--- src/rtl/lfsr_word_cipher_if.sv ---
// Valid/ready word stream pair between the byte source, the cipher and the transport.
// master drives words in and accepts results; slave is the cipher side.
interface lfsr_word_cipher_if #(
  parameter int DATA_W = 8
);
  logic              in_valid;
  logic              in_ready;
  logic [DATA_W-1:0] in_data;
  logic              out_valid;
  logic              out_ready;
  logic [DATA_W-1:0] out_data;

  modport master (
    output in_valid, in_data, out_ready,
    input  in_ready, out_valid, out_data
  );

  modport slave (
    input  in_valid, in_data, out_ready,
    output in_ready, out_valid, out_data
  );
endinterface

--- src/rtl/lfsr_word_cipher.sv ---
// Word stream cipher: XORs each DATA_W-bit word with DATA_W consecutive bits of a Fibonacci LFSR.
// Optional macro LFSR_ZERO_SEED_GUARD_EN replaces a zero seed with RESET_SEED and flags seed_err.
module lfsr_word_cipher #(
  parameter int                WIDTH      = 8,
  parameter logic [WIDTH-1:0]  TAPS       = 8'h71,
  parameter int                DATA_W     = 8,
  parameter logic [WIDTH-1:0]  RESET_SEED = 8'h01
) (
  input  logic               clk,
  input  logic               rst,
  input  logic               i_seed_load,
  input  logic [WIDTH-1:0]   i_seed,
  lfsr_word_cipher_if.slave  bus,
  output logic               o_ks_bit,
  output logic [WIDTH-1:0]   o_lfsr_state,
  output logic               o_seed_err
);

  localparam int              KW     = (DATA_W > 1) ? $clog2(DATA_W) : 1;
  localparam logic [KW-1:0]   K_LAST = KW'(DATA_W - 1);

  typedef enum logic [1:0] {
    S_IDLE = 2'd0,
    S_RUN  = 2'd1,
    S_HOLD = 2'd2
  } state_t;

  state_t             r_fsm;
  state_t             w_fsm_next;
  logic [WIDTH-1:0]   r_lfsr;
  logic [DATA_W-1:0]  r_in_data;
  logic [DATA_W-1:0]  r_ks_word;
  logic [DATA_W-1:0]  r_out_data;
  logic [KW-1:0]      r_k;
  logic               w_in_ready;
  logic               w_fb;
  logic [WIDTH-1:0]   w_lfsr_step;
  logic [WIDTH-1:0]   w_seed_val;
  logic [DATA_W-1:0]  w_ks_upd;

  assign w_fb        = ^(r_lfsr & TAPS);
  assign w_lfsr_step = {w_fb, r_lfsr[WIDTH-1:1]};

  // Keystream word with the current bit already inserted at position k, so the
  // final RUN cycle can XOR the complete word without an extra cycle.
  genvar gi;
  generate
    for (gi = 0; gi < DATA_W; gi++) begin : g_ks
      assign w_ks_upd[gi] = (r_k == KW'(gi)) ? r_lfsr[WIDTH-1] : r_ks_word[gi];
    end
  endgenerate

`ifdef LFSR_ZERO_SEED_GUARD_EN
  logic r_seed_err;

  assign w_seed_val = (i_seed == '0) ? RESET_SEED : i_seed;
  assign o_seed_err = r_seed_err;

  always_ff @(posedge clk) begin
    if (rst) begin
      r_seed_err <= 1'b0;
    end else if (r_fsm == S_IDLE && i_seed_load && i_seed == '0) begin
      r_seed_err <= 1'b1;
    end
  end
`else
  assign w_seed_val = i_seed;
  assign o_seed_err = 1'b0;
`endif

  always_ff @(posedge clk) begin
    if (rst) begin
      r_fsm <= S_IDLE;
    end else begin
      r_fsm <= w_fsm_next;
    end
  end

  always_comb begin
    w_fsm_next = r_fsm;
    w_in_ready = 1'b0;
    case (r_fsm)
      S_IDLE: begin
        w_in_ready = !i_seed_load;
        if (!i_seed_load && bus.in_valid) begin
          w_fsm_next = S_RUN;
        end
      end
      S_RUN: begin
        if (r_k == K_LAST) begin
          w_fsm_next = S_HOLD;
        end
      end
      S_HOLD: begin
        if (bus.out_ready) begin
          w_fsm_next = S_IDLE;
        end
      end
      default: w_fsm_next = S_IDLE;
    endcase
  end

  always_ff @(posedge clk) begin
    if (rst) begin
      r_lfsr     <= RESET_SEED;
      r_k        <= '0;
      r_in_data  <= '0;
      r_ks_word  <= '0;
      r_out_data <= '0;
    end else begin
      case (r_fsm)
        S_IDLE: begin
          if (i_seed_load) begin
            r_lfsr <= w_seed_val;
          end else if (bus.in_valid) begin
            r_in_data <= bus.in_data;
            r_k       <= '0;
          end
        end
        S_RUN: begin
          r_ks_word <= w_ks_upd;
          r_lfsr    <= w_lfsr_step;
          r_k       <= r_k + KW'(1);
          if (r_k == K_LAST) begin
            r_out_data <= r_in_data ^ w_ks_upd;
          end
        end
        default: ;
      endcase
    end
  end

  assign bus.in_ready  = w_in_ready;
  assign bus.out_valid = (r_fsm == S_HOLD);
  assign bus.out_data  = r_out_data;
  assign o_ks_bit      = r_lfsr[WIDTH-1];
  assign o_lfsr_state  = r_lfsr;

endmodule

--- src/flat_wrapper.sv ---
// flat-port wrapper written by rule: the top's interface ports become plain ports
module lfsr_word_cipher_flat 
#(
  parameter int                WIDTH      = 8,
  parameter logic [WIDTH-1:0]  TAPS       = 8'h71,
  parameter int                DATA_W     = 8,
  parameter logic [WIDTH-1:0]  RESET_SEED = 8'h01
)
  (clk, rst, i_seed_load, i_seed, o_ks_bit, o_lfsr_state, o_seed_err, bus_in_valid, bus_in_data, bus_out_ready, bus_in_ready, bus_out_valid, bus_out_data);
  lfsr_word_cipher_if #(.DATA_W(DATA_W)) bus_i ();
  input  logic clk;
  input  logic rst;
  input  logic i_seed_load;
  input  logic [WIDTH-1:0] i_seed;
  output logic o_ks_bit;
  output logic [WIDTH-1:0] o_lfsr_state;
  output logic o_seed_err;
  input wire logic [$bits(bus_i.in_valid)-1:0] bus_in_valid;
  input wire logic [$bits(bus_i.in_data)-1:0] bus_in_data;
  input wire logic [$bits(bus_i.out_ready)-1:0] bus_out_ready;
  output wire logic [$bits(bus_i.in_ready)-1:0] bus_in_ready;
  output wire logic [$bits(bus_i.out_valid)-1:0] bus_out_valid;
  output wire logic [$bits(bus_i.out_data)-1:0] bus_out_data;
  assign bus_i.in_valid = bus_in_valid;
  assign bus_i.in_data = bus_in_data;
  assign bus_i.out_ready = bus_out_ready;
  assign bus_in_ready = bus_i.in_ready;
  assign bus_out_valid = bus_i.out_valid;
  assign bus_out_data = bus_i.out_data;
  lfsr_word_cipher #(.WIDTH(WIDTH), .TAPS(TAPS), .DATA_W(DATA_W), .RESET_SEED(RESET_SEED)) u_core (.clk(clk), .rst(rst), .i_seed_load(i_seed_load), .i_seed(i_seed), .bus(bus_i), .o_ks_bit(o_ks_bit), .o_lfsr_state(o_lfsr_state), .o_seed_err(o_seed_err));
endmodule
--- config.mk ---
export PLATFORM = asap7
export DESIGN_NAME = lfsr_word_cipher_flat
export DESIGN_NICKNAME = d
export VERILOG_FILES = /design/src/rtl/lfsr_word_cipher_if.sv /design/src/rtl/lfsr_word_cipher.sv /design/src/flat_wrapper.sv
export SDC_FILE = /design/constraint.sdc
export NUM_CORES = 1
export LEC_CHECK = 0
export BUFFER_PORTS_ARGS = -buffer_cell BUFx2_ASAP7_75t_R
export CORE_MARGIN = 2
export CORE_UTILIZATION = 60
export CORNER = BC
export DETAILED_ROUTE_END_ITERATION = 7
export PLACE_DENSITY = 0.92
export SLEW_MARGIN = 20
export SYNTH_ARGS = -nofsm -noshare
export SYNTH_HDL_FRONTEND = slang
export SYNTH_SLANG_ARGS = --single-unit
--- constraint.sdc ---
# times in ps, capacitances in fF
create_clock -name clk -period 485 [get_ports clk]
set_clock_uncertainty 10 [all_clocks]
set_input_delay 97 -clock clk [delete_from_list [all_inputs] [get_ports clk]]
set_output_delay 97 -clock clk [all_outputs]
set_load 0.5 [all_outputs]
==> results of run 1 <==
## area by class of cell
cell class              instances  area (um^2)
inverters                      26        1.268
multi-input cells             145        15.43
well taps                      50        1.458
repair buffers                 39        2.843
fillers                       253        14.52
tie cells                       1      0.04374
clock buffers                   7       0.5978
flip-flops and latches         36        10.50
## sequential cells by signal, summed over array words and instances (netlist names)
| name | flops |
|---|---|
| u_core.r_k | 3 |
| u_core.r_in_data | 8 |
| u_core.o_lfsr_state | 8 |
| u_core.r_ks_word | 7 |
| u_core.bus.out_data | 8 |
| u_core.r_fsm | 2 |
## cells in the mapped netlist
library cell  instances  share of area (%)
DFFHQNx1             36                 36
OA211x2              27                 11
NAND2x1              24                7.2
INVx1                22                3.3
AND3x1               19                5.7
NOR2x1               16                4.8
AO21x1               14                4.2
BUFx2                 9                2.2
AND4x1                8                2.8
BUFx3                 8                2.4
AOI21x1               5                2.0
OA21x2                5                1.7
AO221x2               4                2.2
OR3x1                 4                1.2
XNOR2x2               4                2.2
BUFx6f                3                1.5
OA31x2                3                2.2
INVx3                 2               0.50
OR4x1                 2               0.70
AND2x2                1               0.30
AO221x1               1               0.50
AO31x2                1               0.80
AOI211x1              1               0.60
BUFx12f               1               0.90
INVx2                 1               0.20
INVx5                 1               0.35
NAND3x1               1               0.55
NOR3x1                1               0.55
OA22x2                1               0.50
OR3x2                 1               0.35
OR5x1                 1               0.40
TIELOx1               1               0.15
XOR2x2                1               0.55
## power by group through the flow
stage / combinational [mW] / clock (mW) / sequential, mW
after floorplan: 0.0420 / 0 / 0.129
after global placement: 0.0456 / 0 / 0.131
after detailed placement: 0.0462 / 0 / 0.131
after CTS: 0.0463 / 0.0608 / 0.127
after global routing: 0.0485 / 0.0644 / 0.128
final: 0.0464 / 0.0607 / 0.127
## through the flow
step | hold WS (ps) | instances | setup WS (ps) | power [mW] | cell area [um^2]
6_report | 31.55 | 304 | 203.4 | 0.2342 | 32.13
5_1_grt | 32.71 | 304 | 199.4 | 0.2405 | 32.13
4_1_cts | 31.61 | 304 | 204.0 | 0.2341 | 32.13
3_5_place_dp | 30.44 | 297 | 198.1 | 0.1775 | 31.54
3_3_place_gp | 30.89 | 297 | 199.6 | 0.1769 | 31.54
2_1_floorplan | 29.02 | 229 | 257.1 | 0.1709 | 29.29
## worst max-delay path by stage
| stage | endpoint | slack, ps |
|---|---|---|
| after global placement | u_core.bus.out_data[1] | 200 |
| after detailed placement | u_core.bus.out_data[1] | 198 |
| after CTS | bus_out_valid | 204 |
| after global routing | bus_out_valid | 199 |
| final | bus_in_ready | 203 |
| after floorplan | bus_in_ready | 257 |
## critical path, delay by kind of cell, from the launching register on
kind / cells / cell delay, ps
DFF: 1 / 87
and+or+nand+nor: 1 / 31
buffers and inverters: 1 / 13
## cells by family (layout without fill, tap and decap cells)
logic type / after synthesis / after routing
other cells: 1 / 1
xor+xnor: 5 / 5
simple gates: 78 / 78
compound gates: 62 / 62
buf+inv: 47 / 72
flops: 36 / 36
## per-layer routing
layer  GRT usage, %  share of wire (%)  vias up
M1                -                  -      840
M2            11.37                 34     1107
M3            10.62                 47      143
M4            3.609                 13       25
M5            2.428                4.6        0
M6                0                  0        0
M7                0                  0        -
==> results by group, run 1 <==
Synthesis
  • Yosys reg bits: 36
  • Mean Syn Cell Area: roughly 0.13 um^2
  • Post-synthesis compound-gate area fraction: 25.49%
  • Synthesized instance count: between 200 and 250
  • Xor/xnor share of the synthesized area: 2.738%
  • YS warnings: 1
  • Count of cell types in the netlist: 33
  • Post-Syn Area: about 30 um^2
  • Adder-Cell Fraction of Synth Area: 0%
  • Simple-gate share of the synthesized area: roughly 24%
  • Register area share after synthesis: a little over a third
  • Synthesized net count: 250
  • Combinational family with the most area after synthesis: compound AO/OA/AOI/OAI gates

Timing
  • Final hold viol count: 0
  • Period utilization: roughly three fifths
  • Final setup fails: 0
  • Worst Tran Pin Value: around 140 ps
  • Fin Setup TNS: 0 ps
  • Pins Over Slew Limit: 0
  • Max Fclk: ~3600 MHz
  • Worst slew margin: 56.14%
  • Final worst path period need: 281.6 ps
  • RSZ-0062 raised after global routing: false

Worst setup path
  • WP data arrival: approximately 170 ps
  • Req. time, crit path: roughly 380 ps
  • Slowest Stage Delay on Critical Path: a little under 90 ps
  • Cell depth of the worst flop-to-flop path: 3
  • Slowest cell on crit path: DFFHQNx1
  • Critical Path Sink Type: output port
  • Reg-to-reg setup timing slack: 247 ps
  • Type of the worst setup path: reg2out
  • Worst Setup SP: u_core.r_fsm[1]
  • Crit-path cells: AND3x1 -> BUFx2
  • Worst r2r dst: u_core.o_lfsr_state[7]
  • Startpoint Class: flip-flop
  • CP max FO: 18
  • Reg2reg start: u_core.r_fsm[1]

Floorplanning
  • Core Area: between 40 and 50 um^2
  • Die ar.: approximately 120 um^2
  • Die W: around 11 um
  • I/O pin count: 41
  • Initial Util: 62.78%
  • Rows: 25
  • Die H: 10.99 um

Min path
  • Worst Hold Path EP: u_core.r_ks_word[2]
  • Worst hold stages: 1
  • Worst min path class: reg2reg
  • Hold Path Origin: u_core.r_ks_word[2]

Clock tree
  • Worst-path clk slew: between 20 and 25 ps
  • Worst-Skew Late Latency: roughly 38 ps
  • H-tree levels: 2
  • Post-CTS setup buffers: 0
  • CTS tree: done
  • Clock buffer depth: 2
  • Cts-stage hold buffer count: 0
  • # clock sinks: 36
  • CTS root buf: BUFx2
  • Post-CTS sizing: 0
  • CTS Buf Count: 5

Route
  • Routed length on M3: about 270 um
  • Initial DRC count: between 60 and 70
  • DRC: 0
  • Final WL: between 500 and 600 um
  • Wirelength per Cell: ~1.8 um
  • Via/cell ratio: just under 7
  • Antenna Nets Post-Route: 0
  • Vias: between 2000 and 2500
  • Pre-antenna DRT Iters: 4
  • M2 WL: 192 um
  • DR WL M4: around 75 um

Power and ir drop
  • Power per cell area: ~7300 nW/um^2
  • Comb power frac: between 10% and 20%
  • Share of total power in the clock network: about a quarter
  • Worst VDD drop: 1273 uV
  • Sw Share: roughly 28%
  • Switching power: around 0.065 mW
  • Lkg Pwr: 19.06 nW
  • Internal power component: 0.1687 mW
  • Reg power frac: a little over half

Global routing
  • Total grt overflow: 0
  • Total track usage: under 10%
  • Pin count of the biggest net entering global routing: 33
  • First-pass GRT wire length: around 900 um
  • Vias in the first global route: roughly 2000

Final layout
  • Nets: roughly 280
  • Commonest non-fill, non-tap cells in the layout: BUFx2, DFFHQNx1, OA211x2, NAND2x1, INVx1
  • Diodes inserted: 0
  • Final core utilization: around 70%
  • Share of cells above drive strength 1: 38.58%
  • Layout Area Growth over Synthesis: 9.707%
  • Commonest non-fill, non-tap cell in the layout: BUFx2

Placed design
  • Input/output buffers: 39
  • Final GP Congestion: ~0.52
  • Hpwl dp: 395.2 um

Outcome
  • Outcome: complete, no violations

Job
  • Max-cap violations: 0
No activity file was read; power rests on OpenSTA's default activity.
==> run 2, diff against run 1 <==
--- a/config.mk
+++ b/config.mk
@@ -7,10 +7,10 @@
 export LEC_CHECK = 0
 export BUFFER_PORTS_ARGS = -buffer_cell BUFx2_ASAP7_75t_R
 export CORE_MARGIN = 2
-export CORE_UTILIZATION = 60
+export CORE_UTILIZATION = 56
 export CORNER = BC
 export DETAILED_ROUTE_END_ITERATION = 7
-export PLACE_DENSITY = 0.92
+export PLACE_DENSITY = 0.87
 export SLEW_MARGIN = 20
 export SYNTH_ARGS = -nofsm -noshare
 export SYNTH_HDL_FRONTEND = slang
==> constraint.sdc (replaced) <==
# times in ps, capacitances in fF
create_clock -name clk -period 270 [get_ports clk]
set_clock_uncertainty 10 [all_clocks]
set_input_delay 54 -clock clk [delete_from_list [all_inputs] [get_ports clk]]
set_output_delay 54 -clock clk [all_outputs]
set_load 0.5 [all_outputs]
==> results by group, run 2 (synthesis results as in run 1) <==
Placed design
  • Placed cell count: ~310
  • Input/output buffers: 39
  • Hpwl dp: about 420 um
  • Final GP Congestion: 0.5106
  • Pre-CTS setup slack: ~57 ps

Worst setup path
  • Startpoint Class: flip-flop
  • CP max FO: 10
  • Type of the worst setup path: reg2out
  • WP data arrival: between 100 and 150 ps
  • Slowest cell on crit path: DFFHQNx1
  • Crit path max-delay family: flip-flops
  • WP buf/inv: 2
  • Crit-path cells: INVx5 -> AND2x2 -> BUFx2
  • Req. time, crit path: 206 ps
  • Slowest Stage Delay on Critical Path: a little under 70 ps
  • Critical Path Sink Type: output port

Final layout
  • Diodes inserted: 0
  • Commonest non-fill, non-tap cell in the layout: BUFx2
  • Nets: roughly 280
  • Multi-input gate area: approximately 15 um^2
  • # fillers: 265
  • Layout Area Growth over Synthesis: 13.74%
  • Register cell area after layout: 10.50 um^2
  • Share of cells above drive strength 1: between 40% and 50%
  • Layout Cells excl Fill: about 310
  • Commonest non-fill, non-tap cells in the layout: BUFx2, DFFHQNx1, OA211x2, NAND2x1, INVx1
  • Final core utilization: approximately two thirds

Outcome
  • Outcome: complete, no violations

Route
  • Initial DRC count: 33
  • DRC: 0
  • Pre-antenna DRT Iters: 4
  • Final WL: between 500 and 600 um
  • Antenna Nets Post-Route: 0
  • Via/cell ratio: between 6 and 7
  • Wirelength per Cell: 1.796 um
  • Vias: approximately 2100

Clock tree
  • H-tree levels: 2
  • CTS root buf: BUFx2
  • Post-CTS setup buffers: 0
  • Worst-path clk slew: roughly 26 ps
  • CTS tree: done
  • CTS Buf Count: 5
  • Cts-stage hold buffer count: 0
  • # clock sinks: 36
  • Clock buffer depth: 2
  • Post-CTS sizing: 0
  • Worst-Skew Late Latency: ~40 ps

Floorplanning
  • Die H: between 10 and 15 um
  • I/O pin count: slightly above 40
  • Rows: 26
  • Die W: ~11 um
  • Core Area: around 50 um^2
  • Die ar.: 126.2 um^2
  • Initial Util: just under 60%

Global routing
  • Total grt overflow: 0
  • First-pass GRT wire length: just over 900 um
  • Total track usage: 5.662%
  • Vias in the first global route: 2003
  • Pin count of the biggest net entering global routing: 26

Timing
  • Final setup fails: 0
  • Pins Over Slew Limit: 0
  • Worst slew margin: about two thirds
  • Max Fclk: about 4700 MHz
  • Fin Setup TNS: 0 ps
  • Worst Tran Pin Value: around 110 ps
  • Final Worst Setup Slack: between 50 and 60 ps
  • Period utilization: 78.85%
  • Final hold viol count: 0
  • Final worst path period need: 212.9 ps
  • RSZ-0062 raised after global routing: false

Power and ir drop
  • Overall power: roughly 0.49 mW
  • Power per cell area: between 10000 and 15000 nW/um^2
  • Worst VDD drop: 3925 uV
  • Lkg Pwr: 20.45 nW

Min path
  • Worst min path class: in2reg

Job
  • Max-cap violations: 0
## run 2: cell types whose count changed in the layout (fill, tap and decap cells not counted), sizes merged
cell  previous run  this run
BUF             46        53
INV             26        27
## run 2: stage by stage
| step | hold slack [ps] | cell area (um^2) |
|---|---|---|
| after floorplan | 29.02 | 29.29 |
| after global placement | 30.24 | 32.21 |
| after detailed placement | 30.31 | 32.21 |
| after CTS | 20.39 | 33.32 |
| after global routing | 18.93 | 33.32 |
| final | 20.80 | 33.32 |
## run 2: layout make-up
| class | count | share of cell area [%] |
|---|---|---|
| Tie cell | 1 | 0.1313 |
| Sequential cell | 36 | 31.51 |
| Timing Repair Buffer | 46 | 10.37 |
| Multi-Input combinational cell | 145 | 46.30 |
| Clock buffer | 7 | 3.107 |
| Inverter | 26 | 3.807 |
| Tap cell | 52 | 4.551 |
| Clock inverter | 1 | 0.2188 |
## run 2: path summary, 6_finish.rpt
path	from	to	slack [ps]	depth (start not counted)
hold reg to reg	u_core.r_ks_word[2]	u_core.r_ks_word[2]	31	1
setup reg to reg	u_core.r_fsm[0]	u_core.r_in_data[1]	58	4
setup / recovery	u_core.r_fsm[1]	bus_out_valid	57	3
hold / removal	bus_out_ready	u_core.r_fsm[1]	21	3
## run 2: worst register-to-register path, stage by stage, from the launching register on
cell and delay [ps]:
DFFHQNx1 58, INVx3 23, OR4x1 71, NAND2x1 21
OA211x2 22
## run 2: per-layer routing
metal / part of all wire, % / global-route usage (%) / routed length [um]
M7: 0 / 0 / 0
M6: 0 / 0 / 0
M5: 4.3 / 1.814 / 24
M4: 13 / 3.143 / 71
M3: 46 / 10.65 / 262
M2: 36 / 12.13 / 205
## run 2: report_power, final
group / leakage [nW] / internal, mW / switching, mW / total [mW]
clock: 0.951 / 0.101 / 0.0734 / 0.175
sequential: 5.83 / 0.214 / 0.0121 / 0.226
combinational: 13.7 / 0.0472 / 0.0393 / 0.0865
